<file path="config.mk">
export PLATFORM = ihp-sg13g2
export DESIGN_NAME = memref_arbiter
export DESIGN_NICKNAME = d
export VERILOG_FILES = /design/src/rtl/memref_arb_pkg.sv /design/src/rtl/memref_rr_picker.sv /design/src/rtl/memref_arbiter.sv
export SDC_FILE = /design/constraint.sdc
export NUM_CORES = 1
export LEC_CHECK = 0
export ABC_CLOCK_PERIOD_IN_PS = 2450
export BUFFER_PORTS_ARGS = -buffer_cell sg13g2_buf_2
export CAP_MARGIN = 0
export CORE_MARGIN = 30
export CORE_UTILIZATION = 35
export CTS_BUF_LIST = sg13g2_buf_16
export CTS_CLUSTER_DIAMETER = 200
export CTS_CLUSTER_SIZE = 6
export DETAILED_ROUTE_END_ITERATION = 12
export GPL_TIMING_DRIVEN = 1
export PLACE_DENSITY = 0.82
export SLEW_MARGIN = 20
export SYNTH_ARGS = -nofsm -noshare
export SYNTH_HDL_FRONTEND = slang
export SYNTH_HIERARCHICAL = 1
export SYNTH_SLANG_ARGS = --single-unit
</file>
<file path="constraint.sdc">
create_clock -name clk -period 2.45 [get_ports clk]
set_input_delay 0.49 -clock clk [delete_from_list [all_inputs] [get_ports clk]]
set_output_delay 0.49 -clock clk [all_outputs]
set_load 0.02 [all_outputs]
</file>
<file path="src/rtl/memref_arb_pkg.sv">
// Shared constants and types for the memory-reference arbiter and its
// round-robin picker.
package memref_arb_pkg;

  localparam int DEF_NUM_REQ = 4;
  localparam int ID_W        = $clog2(DEF_NUM_REQ);

  typedef logic [ID_W-1:0] req_id_t;

endpackage

</file>
<file path="src/rtl/memref_rr_picker.sv">
// Combinational round-robin picker: the first active requester at or after
// ptr (wrapping) wins and is reported one-hot and as an index.
module memref_rr_picker
  import memref_arb_pkg::*;
#(
  parameter int NUM_REQ = DEF_NUM_REQ
) (
  input  logic [NUM_REQ-1:0]         active,
  input  logic [$clog2(NUM_REQ)-1:0] ptr,
  output logic [NUM_REQ-1:0]         grant,
  output logic [$clog2(NUM_REQ)-1:0] idx,
  output logic                       any
);

  localparam int         IW  = $clog2(NUM_REQ);
  localparam logic [IW:0] N_W = (IW+1)'(NUM_REQ);

  logic [IW:0]   sum;
  logic [IW-1:0] cand;
  logic          hit;

  // Walk the ring from ptr; sum carries one extra bit so the wrap also works
  // for non-power-of-two requester counts.
  always_comb begin
    grant = '0;
    idx   = '0;
    any   = 1'b0;
    sum   = '0;
    cand  = '0;
    hit   = 1'b0;
    for (int k = 0; k < NUM_REQ; k++) begin
      sum  = {1'b0, ptr} + (IW+1)'(k);
      sum  = (sum >= N_W) ? (sum - N_W) : sum;
      cand = sum[IW-1:0];
      hit  = !any && active[cand];
      idx  = hit ? cand : idx;
      any  = any | hit;
    end
    grant[idx] = any;
  end

endmodule

</file>
<file path="src/rtl/memref_arbiter.sv">
// Round-robin arbiter sharing one 1-cycle-latency memory among NUM_REQ
// requesters, with a 1-deep read tag pipe and a sticky protocol-error flag.
module memref_arbiter
  import memref_arb_pkg::*;
#(
  parameter int NUM_REQ = DEF_NUM_REQ,
  parameter int WIDTH   = 32,
  parameter int SIZE    = 8
) (
  input  logic                                  clk,
  input  logic                                  rst,
  input  logic [NUM_REQ-1:0]                    req_rd_en,
  input  logic [NUM_REQ-1:0]                    req_wr_en,
  input  logic [NUM_REQ-1:0][$clog2(SIZE)-1:0]  req_addr,
  input  logic [NUM_REQ-1:0][WIDTH-1:0]         req_din,
  output logic [NUM_REQ-1:0]                    grant,
  output logic [NUM_REQ-1:0]                    rsp_valid,
  output logic [WIDTH-1:0]                      rsp_dout,
  output logic                                  mem_rd_en,
  output logic                                  mem_wr_en,
  output logic [$clog2(SIZE)-1:0]               mem_addr,
  output logic [WIDTH-1:0]                      mem_din,
  input  logic                                  mem_dout_valid,
  input  logic [WIDTH-1:0]                      mem_dout,
  output logic                                  err
);

  localparam int            IW      = $clog2(NUM_REQ);
  localparam logic [IW-1:0] LAST_ID = IW'(NUM_REQ - 1);

  logic [NUM_REQ-1:0] active;
  logic [NUM_REQ-1:0] pick_grant;
  logic [IW-1:0]      pick_idx;
  logic               pick_any;
  logic               gnt_rd;
  logic               gnt_wr;

  logic [IW-1:0] ptr_q, ptr_d;
  logic          pend_q, pend_d;
  logic [IW-1:0] tag_q, tag_d;
  logic          err_q, err_d;

  // Masking requests during reset keeps every grant-derived output quiet.
  assign active = rst ? '0 : (req_rd_en | req_wr_en);

  memref_rr_picker #(
    .NUM_REQ (NUM_REQ)
  ) u_picker (
    .active (active),
    .ptr    (ptr_q),
    .grant  (pick_grant),
    .idx    (pick_idx),
    .any    (pick_any)
  );

  // Memory-side muxing, response steering and next-state for ptr/tag/err.
  always_comb begin
    gnt_rd    = pick_any & req_rd_en[pick_idx];
    gnt_wr    = pick_any & req_wr_en[pick_idx];
    grant     = pick_grant;
    mem_wr_en = gnt_wr;
    mem_rd_en = gnt_rd & ~gnt_wr;
    mem_addr  = pick_any ? req_addr[pick_idx] : '0;
    mem_din   = pick_any ? req_din[pick_idx]  : '0;

    rsp_dout         = mem_dout;
    rsp_valid        = '0;
    rsp_valid[tag_q] = pend_q & mem_dout_valid & ~rst;

    ptr_d  = pick_any ? ((pick_idx == LAST_ID) ? '0 : (pick_idx + IW'(1))) : ptr_q;
    pend_d = mem_rd_en;
    tag_d  = mem_rd_en ? pick_idx : tag_q;
    // Conflicting enables, unsolicited data and a missing response all latch.
    err_d  = err_q
           | (gnt_rd & gnt_wr)
           | (mem_dout_valid & ~pend_q)
           | (pend_q & ~mem_dout_valid);
  end

  // State registers; reset drops any in-flight read tag.
  always_ff @(posedge clk or posedge rst) begin
    if (rst) begin
      ptr_q  <= '0;
      pend_q <= 1'b0;
      tag_q  <= '0;
      err_q  <= 1'b0;
    end else begin
      ptr_q  <= ptr_d;
      pend_q <= pend_d;
      tag_q  <= tag_d;
      err_q  <= err_d;
    end
  end

  assign err = err_q;

endmodule

</file>
## Yosys cells after proc, flatten, opt, wreduce, memory -nomap -nowiden

Index checks and enable logic that the tools add are counted.

| word-level totals | value |
|---|---|
| output and inout bits | 78 |
| input bits | 183 |
| bits in registers | 6 |
| logic and storage cells | 86 |

| cells by class | value |
|---|---|
| order comparisons | 12 |
| reduce and logical (&&, ||, !) cells | 8 |
| equality and inequality tests | 1 |
| add/sub/neg operators | 8 |
| bitwise operators | 21 |
| muxes and demuxes | 32 |

Operator list:

| cell | number |
|---|---|
| $bmux W32 S2 | 1 |
| $mux W32 | 2 |
| $lt A2 B3 Y1 const B | 6 |
| $mux W2 | 9 |
| $bmux W1 S2 | 6 |
| $ge A3 B3 Y1 const B | 3 |
| $and A1 B1 Y1 | 8 |
| $and A4 B4 Y4 | 2 |
| $mux W1 | 8 |
| $sub A2 B1 Y2 const B | 4 |
| $add A2 B2 Y3 const B | 2 |
| $bmux W3 S2 | 1 |
| $mux W3 | 2 |
| $or A1 B1 Y1 | 6 |
| $logic_and A1 B1 Y1 | 5 |
| $demux W1 S2 | 2 |
| $ge A2 B1 Y1 const B | 2 |
| $mux W4 | 1 |
| $not A1 Y1 | 4 |
| $or A4 B4 Y4 | 1 |
| $add A2 B1 Y3 const B | 1 |
| $ge A2 B3 Y1 const B | 1 |
| $logic_not A1 Y1 | 3 |
| $add A2 B1 Y2 const B | 1 |
| $eq A2 B2 Y1 const B | 1 |

## Depth between registers and ports, before layout

Gate-level depths: netlist (run 1).

| depth | value |
|---|---|
| word-level depth | 20 |
| depth in mapped cells | 10 |
| depth with buffers taken out | 9 |

## Modules after synthesis

The synthesis (run 1) kept the hierarchy.

Modules (own cells, without submodules):

| module | area each (um^2) | sequential area each (um^2) | times used | cells each |
|---|---|---|---|---|
| memref_arbiter | 2815.9 | 293.9 | 1 | 159 |
| memref_rr_picker | 313.9 | 0.0 | 1 | 35 |

## Worst setup path before layout (run 1)

OpenSTA, ideal clock, no wires.

| timing | value |
|---|---|
| kind | in2out |
| from | input port rst |
| to | output port mem_din[11] |
| data arrival time | 1795 ps |
| cell stages on the path | 9 |
| path buffers | 4 |
| setup slack | 165 ps |
| required time | 1960 ps |
| path through | buf_1 > nor2_1 > inv_1 > a221oi_1 > buf_16 > buf_16 > buf_8 > mux4_1 > and2_1 |

| on the way | value |
|---|---|
| cells in the longest elaborated chain, start to end | 15 |
| elaborated cells between the ends (all ways) | 25 |
| classes of those cells | 16 x mux; 3 x bitwise; 6 x reduce/logical |

RTL lines:

| element | line | text |
|---|---|---|
| start: declaration | memref_arbiter.sv:11 | `input logic rst,` |
| $mux W4 (*) | memref_arbiter.sv:44 | `assign active = rst ? '0 : (req_rd_en \| req_wr_en);` |
| net active[3] | memref_arbiter.sv:31 | `logic [NUM_REQ-1:0] active;` |
| $bmux W1 S2 | memref_rr_picker.sv:35 | `hit = !any && active[cand];` |
| $mux W1 (implied by the code) | memref_rr_picker.sv:35 |  |
| $logic_not A1 Y1 | memref_rr_picker.sv:35 |  |
| $logic_and A1 B1 Y1 | memref_rr_picker.sv:35 |  |
| $or A1 B1 Y1 | memref_rr_picker.sv:37 | `any = any \| hit;` |
| $logic_not A1 Y1 | memref_rr_picker.sv:35 |  |
| $logic_and A1 B1 Y1 | memref_rr_picker.sv:35 |  |
| $or A1 B1 Y1 | memref_rr_picker.sv:37 |  |
| $logic_not A1 Y1 | memref_rr_picker.sv:35 |  |
| $logic_and A1 B1 Y1 | memref_rr_picker.sv:35 |  |
| $mux W2 (*) | memref_rr_picker.sv:36 | `idx = hit ? cand : idx;` |
| net pick_idx[0] | memref_arbiter.sv:33 | `logic [IW-1:0] pick_idx;` |
| $bmux W32 S2 (*) | memref_arbiter.sv:64 | `mem_din = pick_any ? req_din[pick_idx] : '0;` |
| $mux W32 (implied by the code) (*) | memref_arbiter.sv:64 |  |
| $mux W32 (*) | memref_arbiter.sv:64 |  |
| end: declaration | memref_arbiter.sv:22 | `output logic [WIDTH-1:0] mem_din,` |

Mark *: on every way through the listed nets, which the timed path passes. The rest lies on a longest branch. The select of a mux whose other input is x is not followed.

## Worst setup path in the final report (run 1)

| timing | value |
|---|---|
| from | input port req_wr_en[2] |
| to | output port mem_din[25] |

| on the way | value |
|---|---|
| cells in the longest elaborated chain, start to end | 16 |
| elaborated cells between the ends (all ways) | 26 |
| classes of those cells | 16 x mux; 4 x bitwise; 6 x reduce/logical |

RTL lines:

| element | line | text |
|---|---|---|
| start: declaration | memref_arbiter.sv:13 | `input logic [NUM_REQ-1:0] req_wr_en,` |
| $or A4 B4 Y4 (*) | memref_arbiter.sv:44 |  |
| $mux W4 (*) | memref_arbiter.sv:44 |  |
| net active[2] | memref_arbiter.sv:31 |  |
| $bmux W1 S2 | memref_rr_picker.sv:35 |  |
| $mux W1 (implied by the code) | memref_rr_picker.sv:35 |  |
| $logic_not A1 Y1 | memref_rr_picker.sv:35 |  |
| $logic_and A1 B1 Y1 | memref_rr_picker.sv:35 |  |
| $or A1 B1 Y1 | memref_rr_picker.sv:37 |  |
| [... 2 more ...] | n/a |  |
| $or A1 B1 Y1 | memref_rr_picker.sv:37 |  |
| $logic_not A1 Y1 | memref_rr_picker.sv:35 |  |
| $logic_and A1 B1 Y1 | memref_rr_picker.sv:35 |  |
| $mux W2 (*) | memref_rr_picker.sv:36 |  |
| net pick_idx[0] | memref_arbiter.sv:33 |  |
| $bmux W32 S2 (*) | memref_arbiter.sv:64 |  |
| $mux W32 (implied by the code) (*) | memref_arbiter.sv:64 |  |
| $mux W32 (*) | memref_arbiter.sv:64 |  |

Marks and branches as above.

==> results of run 1 <==
[where the power goes]
| part | total (mW) | switching [mW] | internal (mW) |
|---|---|---|---|
| sequential | 0.202 | 0.0242 | 0.178 |
| clock | 0.216 | 0.0382 | 0.177 |
| combinational | 1.15 | 0.492 | 0.659 |
| total | 1.57 | 0.555 | 1.01 |
[cell usage after synthesis, types with 2 or more instances]
library cell / instances / area [um2]
nand2_1: 7 / 50.8
a21oi_1: 6 / 54.4
mux2_1: 3 / 54.4
or2_1: 2 / 18.1
dfrbpq_1: 6 / 294
inv_1: 11 / 59.9
buf_1: 37 / 269
mux4_1: 37 / 1410
buf_4: 2 / 29.0
nor2_1: 13 / 94.3
and2_1: 36 / 327
buf_16: 2 / 90.7
a221oi_1: 3 / 43.5
buf_2: 3 / 27.2
buf_8: 3 / 70.8
nor4_1: 4 / 43.5
nand2b_1: 2 / 18.1
o21ai_1: 8 / 72.6
[timing repair]
item,CTS,global route
hold endpoints to repair,0,0
pin swaps,1,0
setup buffers,2,0
gates resized for setup,0,5
setup endpoints to repair,3,23
[critical path, stage by stage]
cell	delay, ns
buf_2	0.07
nor2_1	0.07
nor2_1	0.08
inv_1	0.09
o21ai_1	0.08
a221oi_1	0.18
buf_1	0.14
buf_1	0.13
buf_8	0.13
mux4_1	0.24
and2_1	0.08
buf_2	0.10
[state kept, by name, summed over array words and instances (netlist names)]
name	count
tag_q	2
ptr_q	2
pend_q	1
err	1
[stage by stage]
step	worst slack, ns	hold WS (ns)	instance area, um2	std cells	total power, mW
3_5_place_dp	0.00683	0.322	4680	368	1.35
5_1_grt	-0.0277	0.354	4840	373	1.65
2_1_floorplan	0.165	0.301	3130	194	1.06
3_3_place_gp	0.0674	0.299	4680	368	1.33
6_report	0.0757	0.319	4840	373	1.57
4_1_cts	0.0859	0.331	4830	373	1.58
[cell type report]
class	instances	area, um2
clock buffer	3	136
fill	477	3690
inverter	12	68.9
multi-input combinational	129	2290
sequential	6	294
timing repair buffer	223	2060
[kinds of logic after synthesis]
family | after synthesis | share of synthesized area
compound gates | 19 | 0.0620
xor+xnor | 1 | 0.00464
buf+inv | 59 | 0.177
flops | 6 | 0.0939
mux | 40 | 0.468
simple gates | 69 | 0.195
[per-layer routing]
metal   global-route usage  vias to the layer above
Metal5                   0                        -
Metal2               0.177                      959
Metal1                   -                     1080
Metal3               0.145                       55
Metal4             0.00190                        0
[worst max path at each step]
stage                       startpoint     endpoint  slack [ns]  cells after the start
after floorplan                    rst  mem_din[11]        0.17                      9
after global placement    req_wr_en[2]  mem_din[30]        0.07                     11
after detailed placement  req_wr_en[0]  mem_addr[2]       0.007                     11
after CTS                 req_wr_en[3]    mem_rd_en        0.09                     12
after global routing      req_wr_en[2]  mem_din[25]       -0.03                     12
final                     req_wr_en[2]  mem_din[25]        0.08                     12
==> impl_table.tex, run 1 <==
\begin{tabular}{lr}
\hline
Metric & Value \\
\hline
\multicolumn{2}{l}{\textbf{Hold path}} \\
Startpoint of the most critical hold path & err\$\_DFF\_PP0\_ \\
Instance count along the most critical hold path & 2 \\
Kind of path behind the tightest hold check & reg2reg \\
Hold path endpoint & err\$\_DFF\_PP0\_ \\
\multicolumn{2}{l}{\textbf{STA}} \\
Fmax & 0.421 GHz \\
Max Clock Skew & 0.000438 ns \\
Transition time of the tightest slew-check pin & 0.225 ns \\
Final critical delay including setup and external delays & 2.37 ns \\
Worst max-slew margin expressed relative to the limit & 0.910 \\
Setup-failing EPs final & 0 \\
Sum Neg Setup Slack & 0 ns \\
Post-route clock period utilization & 0.969 \\
Endpoints failing hold & 0 \\
Final count of pins violating max slew & 0 \\
Max-fanout violation count & 0 \\
\multicolumn{2}{l}{\textbf{Clock tree}} \\
Number of buffers between clock root and the deepest sink & 2 \\
CTS Buf Count & 3 \\
Clock Pin Slew Worst Setup and Hold Paths & approximately 0.02 ns \\
Root buffer cell & buf\_16 \\
TritonCTS clock tree & done \\
Number of sinks driven by the clock tree & 6 \\
Count of hold-fix buffers inserted at cts & 0 \\
H-Tree Depth & 1 \\
Worst skew pair latency & 0.12 ns \\
\multicolumn{2}{l}{\textbf{Floorplan}} \\
Vertical die dimension & between 150 and 200 um \\
I/O pin count & approximately 260 \\
Initial core utilization & 0.367 \\
Row count & 24 \\
Core Area & 8530 um2 \\
Horizontal extent of the die & $\sim$150 um \\
Count of inserted tapcells & 0 \\
Floorplan die area & 23900 um2 \\
\multicolumn{2}{l}{\textbf{Drt}} \\
DR WL/cell & roughly 40 um \\
Metal3 wire len & 7.51 mm \\
Metal4 Routed Length & around 220 um \\
Number of vias per cell after detailed routing & 5.61 \\
Vias after detailed routing & 2094 \\
DR top layer & Metal4 \\
Number of remaining DRC errors & 0 \\
Number of routed nets with antenna violations & 0 \\
Routed wire length & about 15 mm \\
Starting DRC count in detailed routing & 105 \\
Number of iterations in the first detailed-routing pass & 4 \\
Routed length on Metal2 & 7.15 mm \\
\multicolumn{2}{l}{\textbf{Place}} \\
Port Buf Inserts & 196 \\
Post-DP HPWL & between 10 and 15 mm \\
Gpl congestion & 0.687 \\
\multicolumn{2}{l}{\textbf{Global route}} \\
Global-route wire length before repair & 19.9 mm \\
Initial antenna violation count & 0 \\
Overall track demand over capacity in global routing & 0.0802 \\
Maximum number of pins on one net before global-route repair & 9 \\
Residual overflow from global routing & 0 \\
Via count of the first global-routing pass & 2266 \\
\multicolumn{2}{l}{\textbf{Pwr}} \\
Maximum vdd drop & 0.00296 V \\
Static Leakage & 272 nW \\
Areal power density over the cells & 324 nW/um2 \\
\multicolumn{2}{l}{\textbf{Logic synthesis}} \\
Share of synthesized area occupied by flip-flops and latches & 0.0939 \\
Flip-flop and latch count after synthesis & 6 \\
Top flip-flop cell by instance count after synthesis & dfrbpq\_1 \\
Synthesis warning total & 4 \\
Post-Synthesis Cell Area & $\sim$3100 um2 \\
Net count after synthesis & 377 \\
Gate Count Post-Synth & 194 \\
Post-Synthesis Mean Instance Area & 16.1 um2 \\
Synth cell types & 27 \\
\multicolumn{2}{l}{\textbf{Final layout}} \\
Synthesis-to-finish area growth & 54.8\% \\
Final core utilization & 0.568 \\
Ant. Diodes & 0 \\
Top library cells by usage in the layout, fill and taps aside & buf\_2, mux4\_1, and2\_1 \\
Most common library cell in the layout ignoring fill and taps & buf\_2 \\
Total number of nets in the final design & between 500 and 600 \\
Share of final-layout standard cells stronger than drive strength 1 & 0.574 \\
\multicolumn{2}{l}{\textbf{Critical path}} \\
Internal reg-to-reg setup slack & between 0.7 and 0.8 ns \\
Crit. End Element & output port \\
Beginning of the worst register-to-register path & ptr\_q[1]\$\_DFFE\_PP0P\_ \\
Worst Path Class, Setup & in2out \\
FF-to-FF path depth & 10 \\
Max Fanout on Critical Path & 8 \\
Nature of the critical path startpoint & primary input \\
Arrival time of data at the critical path endpoint & 1.88 ns \\
Crit path required time & 1.96 ns \\
RR Endpoint & tag\_q[0]\$\_DFFE\_PP0P\_ \\
\multicolumn{2}{l}{\textbf{Status}} \\
Result of the run & completed \\
\multicolumn{2}{l}{\textbf{Job}} \\
Count of maximum capacitance violations & 0 \\
\hline
\end{tabular}
(Power assumes the default switching activity.)
==> run 2: changes to the inputs <==
--- a/config.mk
+++ b/config.mk
@@ -15,7 +15,7 @@
 export CTS_CLUSTER_SIZE = 6
 export DETAILED_ROUTE_END_ITERATION = 12
 export GPL_TIMING_DRIVEN = 1
-export PLACE_DENSITY = 0.82
+export PLACE_DENSITY = 0.79
 export SLEW_MARGIN = 20
 export SYNTH_ARGS = -nofsm -noshare
 export SYNTH_HDL_FRONTEND = slang
==> impl_table.tex, run 2 (synthesis results as in run 1) <==
\begin{tabular}{lr}
\hline
Metric & Value \\
\hline
\multicolumn{2}{l}{\textbf{Drt}} \\
Number of remaining DRC errors & 0 \\
Number of vias per cell after detailed routing & between 5 and 6 \\
Starting DRC count in detailed routing & 141 \\
DR WL/cell & roughly 39 um \\
Vias after detailed routing & 2053 \\
Number of iterations in the first detailed-routing pass & 4 \\
Routed wire length & 14.5 mm \\
Number of routed nets with antenna violations & 0 \\
\multicolumn{2}{l}{\textbf{STA}} \\
Setup-failing EPs final & 0 \\
Max-fanout violation count & 0 \\
Final count of pins violating max slew & 0 \\
Fmax & roughly 0.43 GHz \\
Worst max-slew margin expressed relative to the limit & 0.910 \\
Endpoints failing hold & 0 \\
Post-route clock period utilization & 0.959 \\
Transition time of the tightest slew-check pin & between 0.2 and 0.25 ns \\
Max Clock Skew & 0.000244 ns \\
Final critical delay including setup and external delays & between 2 and 2.5 ns \\
\multicolumn{2}{l}{\textbf{Critical path}} \\
FF-to-FF path depth & 10 \\
RR Endpoint & tag\_q[1]\$\_DFFE\_PP0P\_ \\
Cells traversed along the worst timing path & buf\_2 -> nor2\_1 -> nor2\_1 -> inv\_1 -> o21ai\_1 -> a221oi\_1 -> buf\_4 -> buf\_4 -> mux4\_1 -> and2\_1 -> buf\_2 \\
Beginning of the worst register-to-register path & ptr\_q[1]\$\_DFFE\_PP0P\_ \\
Max stage delay cell, worst path & mux4\_1 \\
Crit path required time & 1.96 ns \\
Arrival time of data at the critical path endpoint & 1.86 ns \\
Launch point of the worst path & req\_wr\_en[2] \\
Max Fanout on Critical Path & 6 \\
Worst Path Class, Setup & in2out \\
Nature of the critical path startpoint & primary input \\
Crit. End Element & output port \\
Internal reg-to-reg setup slack & 0.76 ns \\
Slowest stage delay, CP & roughly 0.24 ns \\
Capturing instance or port of the critical path & mem\_din[4] \\
\multicolumn{2}{l}{\textbf{Global route}} \\
Global-route wire length before repair & 19.4 mm \\
GR Layer Usage Metal3 & 0.145 \\
Busiest grt layer & Metal2 \\
Maximum number of pins on one net before global-route repair & 9 \\
Metal4 demand-to-capacity share in global routing & 0.000950 \\
Residual overflow from global routing & 0 \\
Via count of the first global-routing pass & 2292 \\
Overall track demand over capacity in global routing & 0.0780 \\
Global-route Metal2 utilization & 0.168 \\
Initial antenna violation count & 0 \\
\multicolumn{2}{l}{\textbf{Floorplan}} \\
Row count & 24 \\
Floorplan die area & 23900 um2 \\
I/O pin count & between 200 and 300 \\
Count of inserted tapcells & 0 \\
Core Area & 8530 um2 \\
Vertical die dimension & about 150 um \\
Horizontal extent of the die & 155 um \\
Initial core utilization & 0.367 \\
\multicolumn{2}{l}{\textbf{Pwr}} \\
Sequential group share of total power & 0.127 \\
Portion of total power attributed to combinational logic & 0.735 \\
Total chip power & between 1.5 and 2 mW \\
Clock power share & 0.138 \\
Switch Pwr & 548 uW \\
Switching part of the total power & 0.352 \\
Maximum vdd drop & 0.00348 V \\
Cell internal pwr & 1.01 mW \\
Areal power density over the cells & between 300 and 400 nW/um2 \\
Static Leakage & 269 nW \\
\multicolumn{2}{l}{\textbf{Final layout}} \\
Total number of nets in the final design & 559 \\
Registers with the most flip-flops & ptr\_q x2, tag\_q x2 \\
Most common library cell in the layout ignoring fill and taps & buf\_2 \\
Synthesis-to-finish area growth & 54.2\% \\
Ant. Diodes & 0 \\
Share of final-layout standard cells stronger than drive strength 1 & 0.564 \\
Top library cells by usage in the layout, fill and taps aside & buf\_2, mux4\_1, and2\_1 \\
Final core utilization & 0.565 \\
\multicolumn{2}{l}{\textbf{Hold path}} \\
Kind of path behind the tightest hold check & reg2reg \\
Instance count along the most critical hold path & 2 \\
\multicolumn{2}{l}{\textbf{Clock tree}} \\
H-Tree Depth & 1 \\
Worst skew pair latency & about 0.12 ns \\
Clock Pin Slew Worst Setup and Hold Paths & 0.02 ns \\
Count of hold-fix buffers inserted at cts & 0 \\
Number of sinks driven by the clock tree & 6 \\
TritonCTS clock tree & done \\
CTS Buf Count & 3 \\
Number of buffers between clock root and the deepest sink & 2 \\
Root buffer cell & buf\_16 \\
\multicolumn{2}{l}{\textbf{Status}} \\
Result of the run & completed \\
\multicolumn{2}{l}{\textbf{Place}} \\
Gpl congestion & 0.679 \\
Port Buf Inserts & 196 \\
Post-DP HPWL & 13.3 mm \\
\multicolumn{2}{l}{\textbf{Job}} \\
Count of maximum capacitance violations & 0 \\
\hline
\end{tabular}
-- run 2: area by class of cell --
class                      instances  area, um2
timing repair buffer             224       2050
sequential                         6        294
inverter                          12       67.1
clock buffer                       3        136
fill                             494       3710
multi-input combinational        129       2280
-- run 2: power by group through the flow --
stage / Combinational [mW] / Sequential [mW] / Clock (mW)
2_1_floorplan: 0.870 / 0.193 / 0
3_3_place_gp: 1.12 / 0.198 / 0
3_5_place_dp: 1.14 / 0.199 / 0
4_1_cts: 1.14 / 0.199 / 0.217
5_1_grt: 1.21 / 0.202 / 0.222
6_report: 1.14 / 0.198 / 0.215
-- run 2: through the flow --
step / setup TNS (ns) / area [um2] / worst slack, ns / std cells / hold slack, ns
3_5_place_dp: 0 / 4650 / 0.0737 / 369 / 0.294
4_1_cts: 0 / 4790 / 0.0647 / 372 / 0.304
6_report: 0 / 4830 / 0.100 / 374 / 0.302
3_3_place_gp: 0 / 4650 / 0.109 / 369 / 0.290
5_1_grt: -0.0151 / 4830 / -0.00519 / 374 / 0.316
2_1_floorplan: 0 / 3130 / 0.165 / 194 / 0.301
-- run 2: worst min path at each step --
stage	start	endpoint	slack, ns
after floorplan	ptr_q[1]$_DFFE_PP0P_	ptr_q[1]$_DFFE_PP0P_	0.30
after global placement	err$_DFF_PP0_	err$_DFF_PP0_	0.29
after detailed placement	err$_DFF_PP0_	err$_DFF_PP0_	0.29
after CTS	err$_DFF_PP0_	err$_DFF_PP0_	0.30
after global routing	err$_DFF_PP0_	err$_DFF_PP0_	0.32
final	err$_DFF_PP0_	err$_DFF_PP0_	0.30
-- run 2: routing by layer --
metal,wire length [um],vias up
Metal1,-,1083
Metal2,6770,917
Metal3,7430,49
Metal4,209,4
Metal5,104,-
-- run 2: timing repair --
action | 4_1_cts | 5_1_grt
setup buffers | 0 | 2
endpoints found under the hold margin | 0 | 0
gates resized for setup | 0 | 4
setup endpoints to repair | 0 | 26
-- run 2: worst max-delay path: cells and delay by family --
family,cells,cell delay (ns)
muxes,1,0.24
buffers and inverters,5,0.62
AOI/OAI and AO/OA,2,0.28
and+or+nand+nor,3,0.22
==> run 3: changes to the inputs <==
==> constraint.sdc (replaced) <==
create_clock -name clk -period 2.45 [get_ports clk]
set_input_delay 0.1225 -clock clk [delete_from_list [all_inputs] [get_ports clk]]
set_output_delay 0.1225 -clock clk [all_outputs]
set_load 0.02 [all_outputs]
==> impl_table.tex, run 3 (synthesis results as in run 1) <==
\begin{tabular}{lr}
\hline
Metric & Value \\
\hline
\multicolumn{2}{l}{\textbf{Critical path}} \\
Crit. End Element & output port \\
Worst Path Class, Setup & reg2out \\
Internal reg-to-reg setup slack & $\sim$0.78 ns \\
Launch point of the worst path & ptr\_q[1]\$\_DFFE\_PP0P\_ \\
FF-to-FF path depth & 9 \\
Cells traversed along the worst timing path & buf\_1 -> nand2b\_1 -> a21oi\_1 -> a221oi\_1 -> buf\_2 -> buf\_1 -> mux4\_1 -> and2\_1 -> buf\_2 \\
Slowest stage delay, CP & 0.36 ns \\
Capturing instance or port of the critical path & mem\_din[14] \\
Crit path required time & 2.33 ns \\
Arrival time of data at the critical path endpoint & 1.85 ns \\
Beginning of the worst register-to-register path & ptr\_q[1]\$\_DFFE\_PP0P\_ \\
Max Fanout on Critical Path & 8 \\
Nature of the critical path startpoint & flip-flop \\
Max stage delay cell, worst path & buf\_1 \\
RR Endpoint & ptr\_q[1]\$\_DFFE\_PP0P\_ \\
\multicolumn{2}{l}{\textbf{Global route}} \\
Overall track demand over capacity in global routing & 0.0788 \\
Global-route wire length before repair & 19.6 mm \\
Metal4 demand-to-capacity share in global routing & 0.00361 \\
Busiest grt layer & Metal2 \\
GR Layer Usage Metal3 & 0.148 \\
Residual overflow from global routing & 0 \\
Global-route Metal2 utilization & 0.165 \\
Via count of the first global-routing pass & 2365 \\
Initial antenna violation count & 0 \\
Maximum number of pins on one net before global-route repair & 9 \\
\multicolumn{2}{l}{\textbf{STA}} \\
Max Clock Skew & 0.000127 ns \\
Final count of pins violating max slew & 0 \\
Setup-failing EPs final & 0 \\
Sum Neg Setup Slack & 0 ns \\
Transition time of the tightest slew-check pin & $\sim$0.40 ns \\
Final critical delay including setup and external delays & 1.97 ns \\
Endpoints failing hold & 0 \\
Max-fanout violation count & 0 \\
Worst max-slew margin expressed relative to the limit & 0.841 \\
Unrepaired setup endpoints after global routing & no \\
Fmax & between 0.5 and 0.6 GHz \\
Worst hold slack & 0.245 ns \\
Post-route clock period utilization & 0.804 \\
\multicolumn{2}{l}{\textbf{Place}} \\
Gpl congestion & 0.677 \\
Port Buf Inserts & 196 \\
Post-DP HPWL & $\sim$13 mm \\
\multicolumn{2}{l}{\textbf{Clock tree}} \\
Worst skew pair latency & between 0.1 and 0.15 ns \\
TritonCTS clock tree & done \\
Count of hold-fix buffers inserted at cts & 0 \\
H-Tree Depth & 1 \\
Clock Pin Slew Worst Setup and Hold Paths & $\sim$0.020 ns \\
CTS Buf Count & 3 \\
Root buffer cell & buf\_16 \\
Number of setup buffers added after CTS & 0 \\
Number of buffers between clock root and the deepest sink & 2 \\
Resized Gates After CTS & 0 \\
Number of sinks driven by the clock tree & 6 \\
\multicolumn{2}{l}{\textbf{Pwr}} \\
Areal power density over the cells & 323 nW/um2 \\
Clock power share & 0.142 \\
Static Leakage & 279 nW \\
Cell internal pwr & roughly 980 uW \\
Portion of total power attributed to combinational logic & 0.728 \\
Switching part of the total power & 0.355 \\
Maximum vdd drop & 0.00216 V \\
Sequential group share of total power & 0.130 \\
Switch Pwr & 540 uW \\
\multicolumn{2}{l}{\textbf{Final layout}} \\
Total number of nets in the final design & 553 \\
Share of final-layout standard cells stronger than drive strength 1 & 0.552 \\
Top library cells by usage in the layout, fill and taps aside & buf\_2, mux4\_1, and2\_1 \\
Fill cell count & 478 \\
Ant. Diodes & 0 \\
Synthesis-to-finish area growth & 50.8\% \\
Registers with the most flip-flops & ptr\_q x2, tag\_q x2 \\
Most common library cell in the layout ignoring fill and taps & buf\_2 \\
\multicolumn{2}{l}{\textbf{Drt}} \\
Number of remaining DRC errors & 0 \\
Vias after detailed routing & 2049 \\
Number of vias per cell after detailed routing & 5.57 \\
Routed wire length & around 14 mm \\
Starting DRC count in detailed routing & 90 \\
Number of routed nets with antenna violations & 0 \\
DR WL/cell & 39.1 um \\
Number of iterations in the first detailed-routing pass & 4 \\
\multicolumn{2}{l}{\textbf{Floorplan}} \\
Row count & 24 \\
Count of inserted tapcells & 0 \\
Core Area & 8530 um2 \\
Floorplan die area & between 20000 and 25000 um2 \\
Initial core utilization & 0.367 \\
Horizontal extent of the die & 155 um \\
Vertical die dimension & roughly 150 um \\
I/O pin count & 261 \\
\multicolumn{2}{l}{\textbf{Job}} \\
Count of maximum capacitance violations & 0 \\
\multicolumn{2}{l}{\textbf{Status}} \\
Result of the run & completed \\
\multicolumn{2}{l}{\textbf{Hold path}} \\
Kind of path behind the tightest hold check & in2out \\
\hline
\end{tabular}
[run 3: changes by cell type in the layout (fill, tap and decap cells not counted), sizes merged]
| cell | change |
|---|---|
| buf | -6 |
[run 3: worst max-delay path: cells and delay by family, from the launching register on]
kind                   cells  cell delay (ns)
AO/OA/AOI/OAI              2             0.18
multiplexers               1             0.33
AND/OR/NAND/NOR            2             0.22
flip-flops                 1             0.19
buffers and inverters      4             0.81
[run 3: worst min path at each step]
stage / startpoint / to / depth (start not counted)
finish: mem_dout[15] / rsp_dout[15] / 0
floorplan: ptr_q[1]$_DFFE_PP0P_ / ptr_q[1]$_DFFE_PP0P_ / 2
global route: mem_dout[19] / rsp_dout[19] / 0
global placement: mem_dout[17] / rsp_dout[17] / 0
CTS: mem_dout[17] / rsp_dout[17] / 0
detailed placement: mem_dout[17] / rsp_dout[17] / 0
[run 3: per-layer routing]
metal | wire, um | part of all wire
Metal5 | 0 | 0
Metal4 | 273 | 0.019
Metal2 | 6560 | 0.46
Metal3 | 7550 | 0.53
[run 3: final cells by class]
cell class,instances,area [um2],share of cell area
Inverter,12,67.1,0.0142
Sequential cell,6,294,0.0623
Clock buffer,3,136,0.0288
Multi-Input combinational cell,129,2280,0.483
Timing Repair Buffer,218,1940,0.411
[run 3: power groups by stage]
stage	Sequential [mW]	Clock (mW)	Combinational, mW
2_1_floorplan	0.193	0	0.870
3_3_place_gp	0.197	0	1.10
3_5_place_dp	0.200	0	1.12
4_1_cts	0.199	0.218	1.12
5_1_grt	0.203	0.224	1.18
6_report	0.198	0.217	1.11
[run 3: stage by stage]
stage          instances   util  total power, mW  setup slack (ns)  cell area, um2
3_3_place_gp         365  0.537             1.30             0.585            4580
2_1_floorplan        194      -             1.06             0.891            3130
5_1_grt              368  0.553             1.60             0.363            4720
3_5_place_dp         365  0.537             1.32             0.553            4580
6_report             368  0.553             1.52             0.480            4720
4_1_cts              368  0.553             1.54             0.450            4720
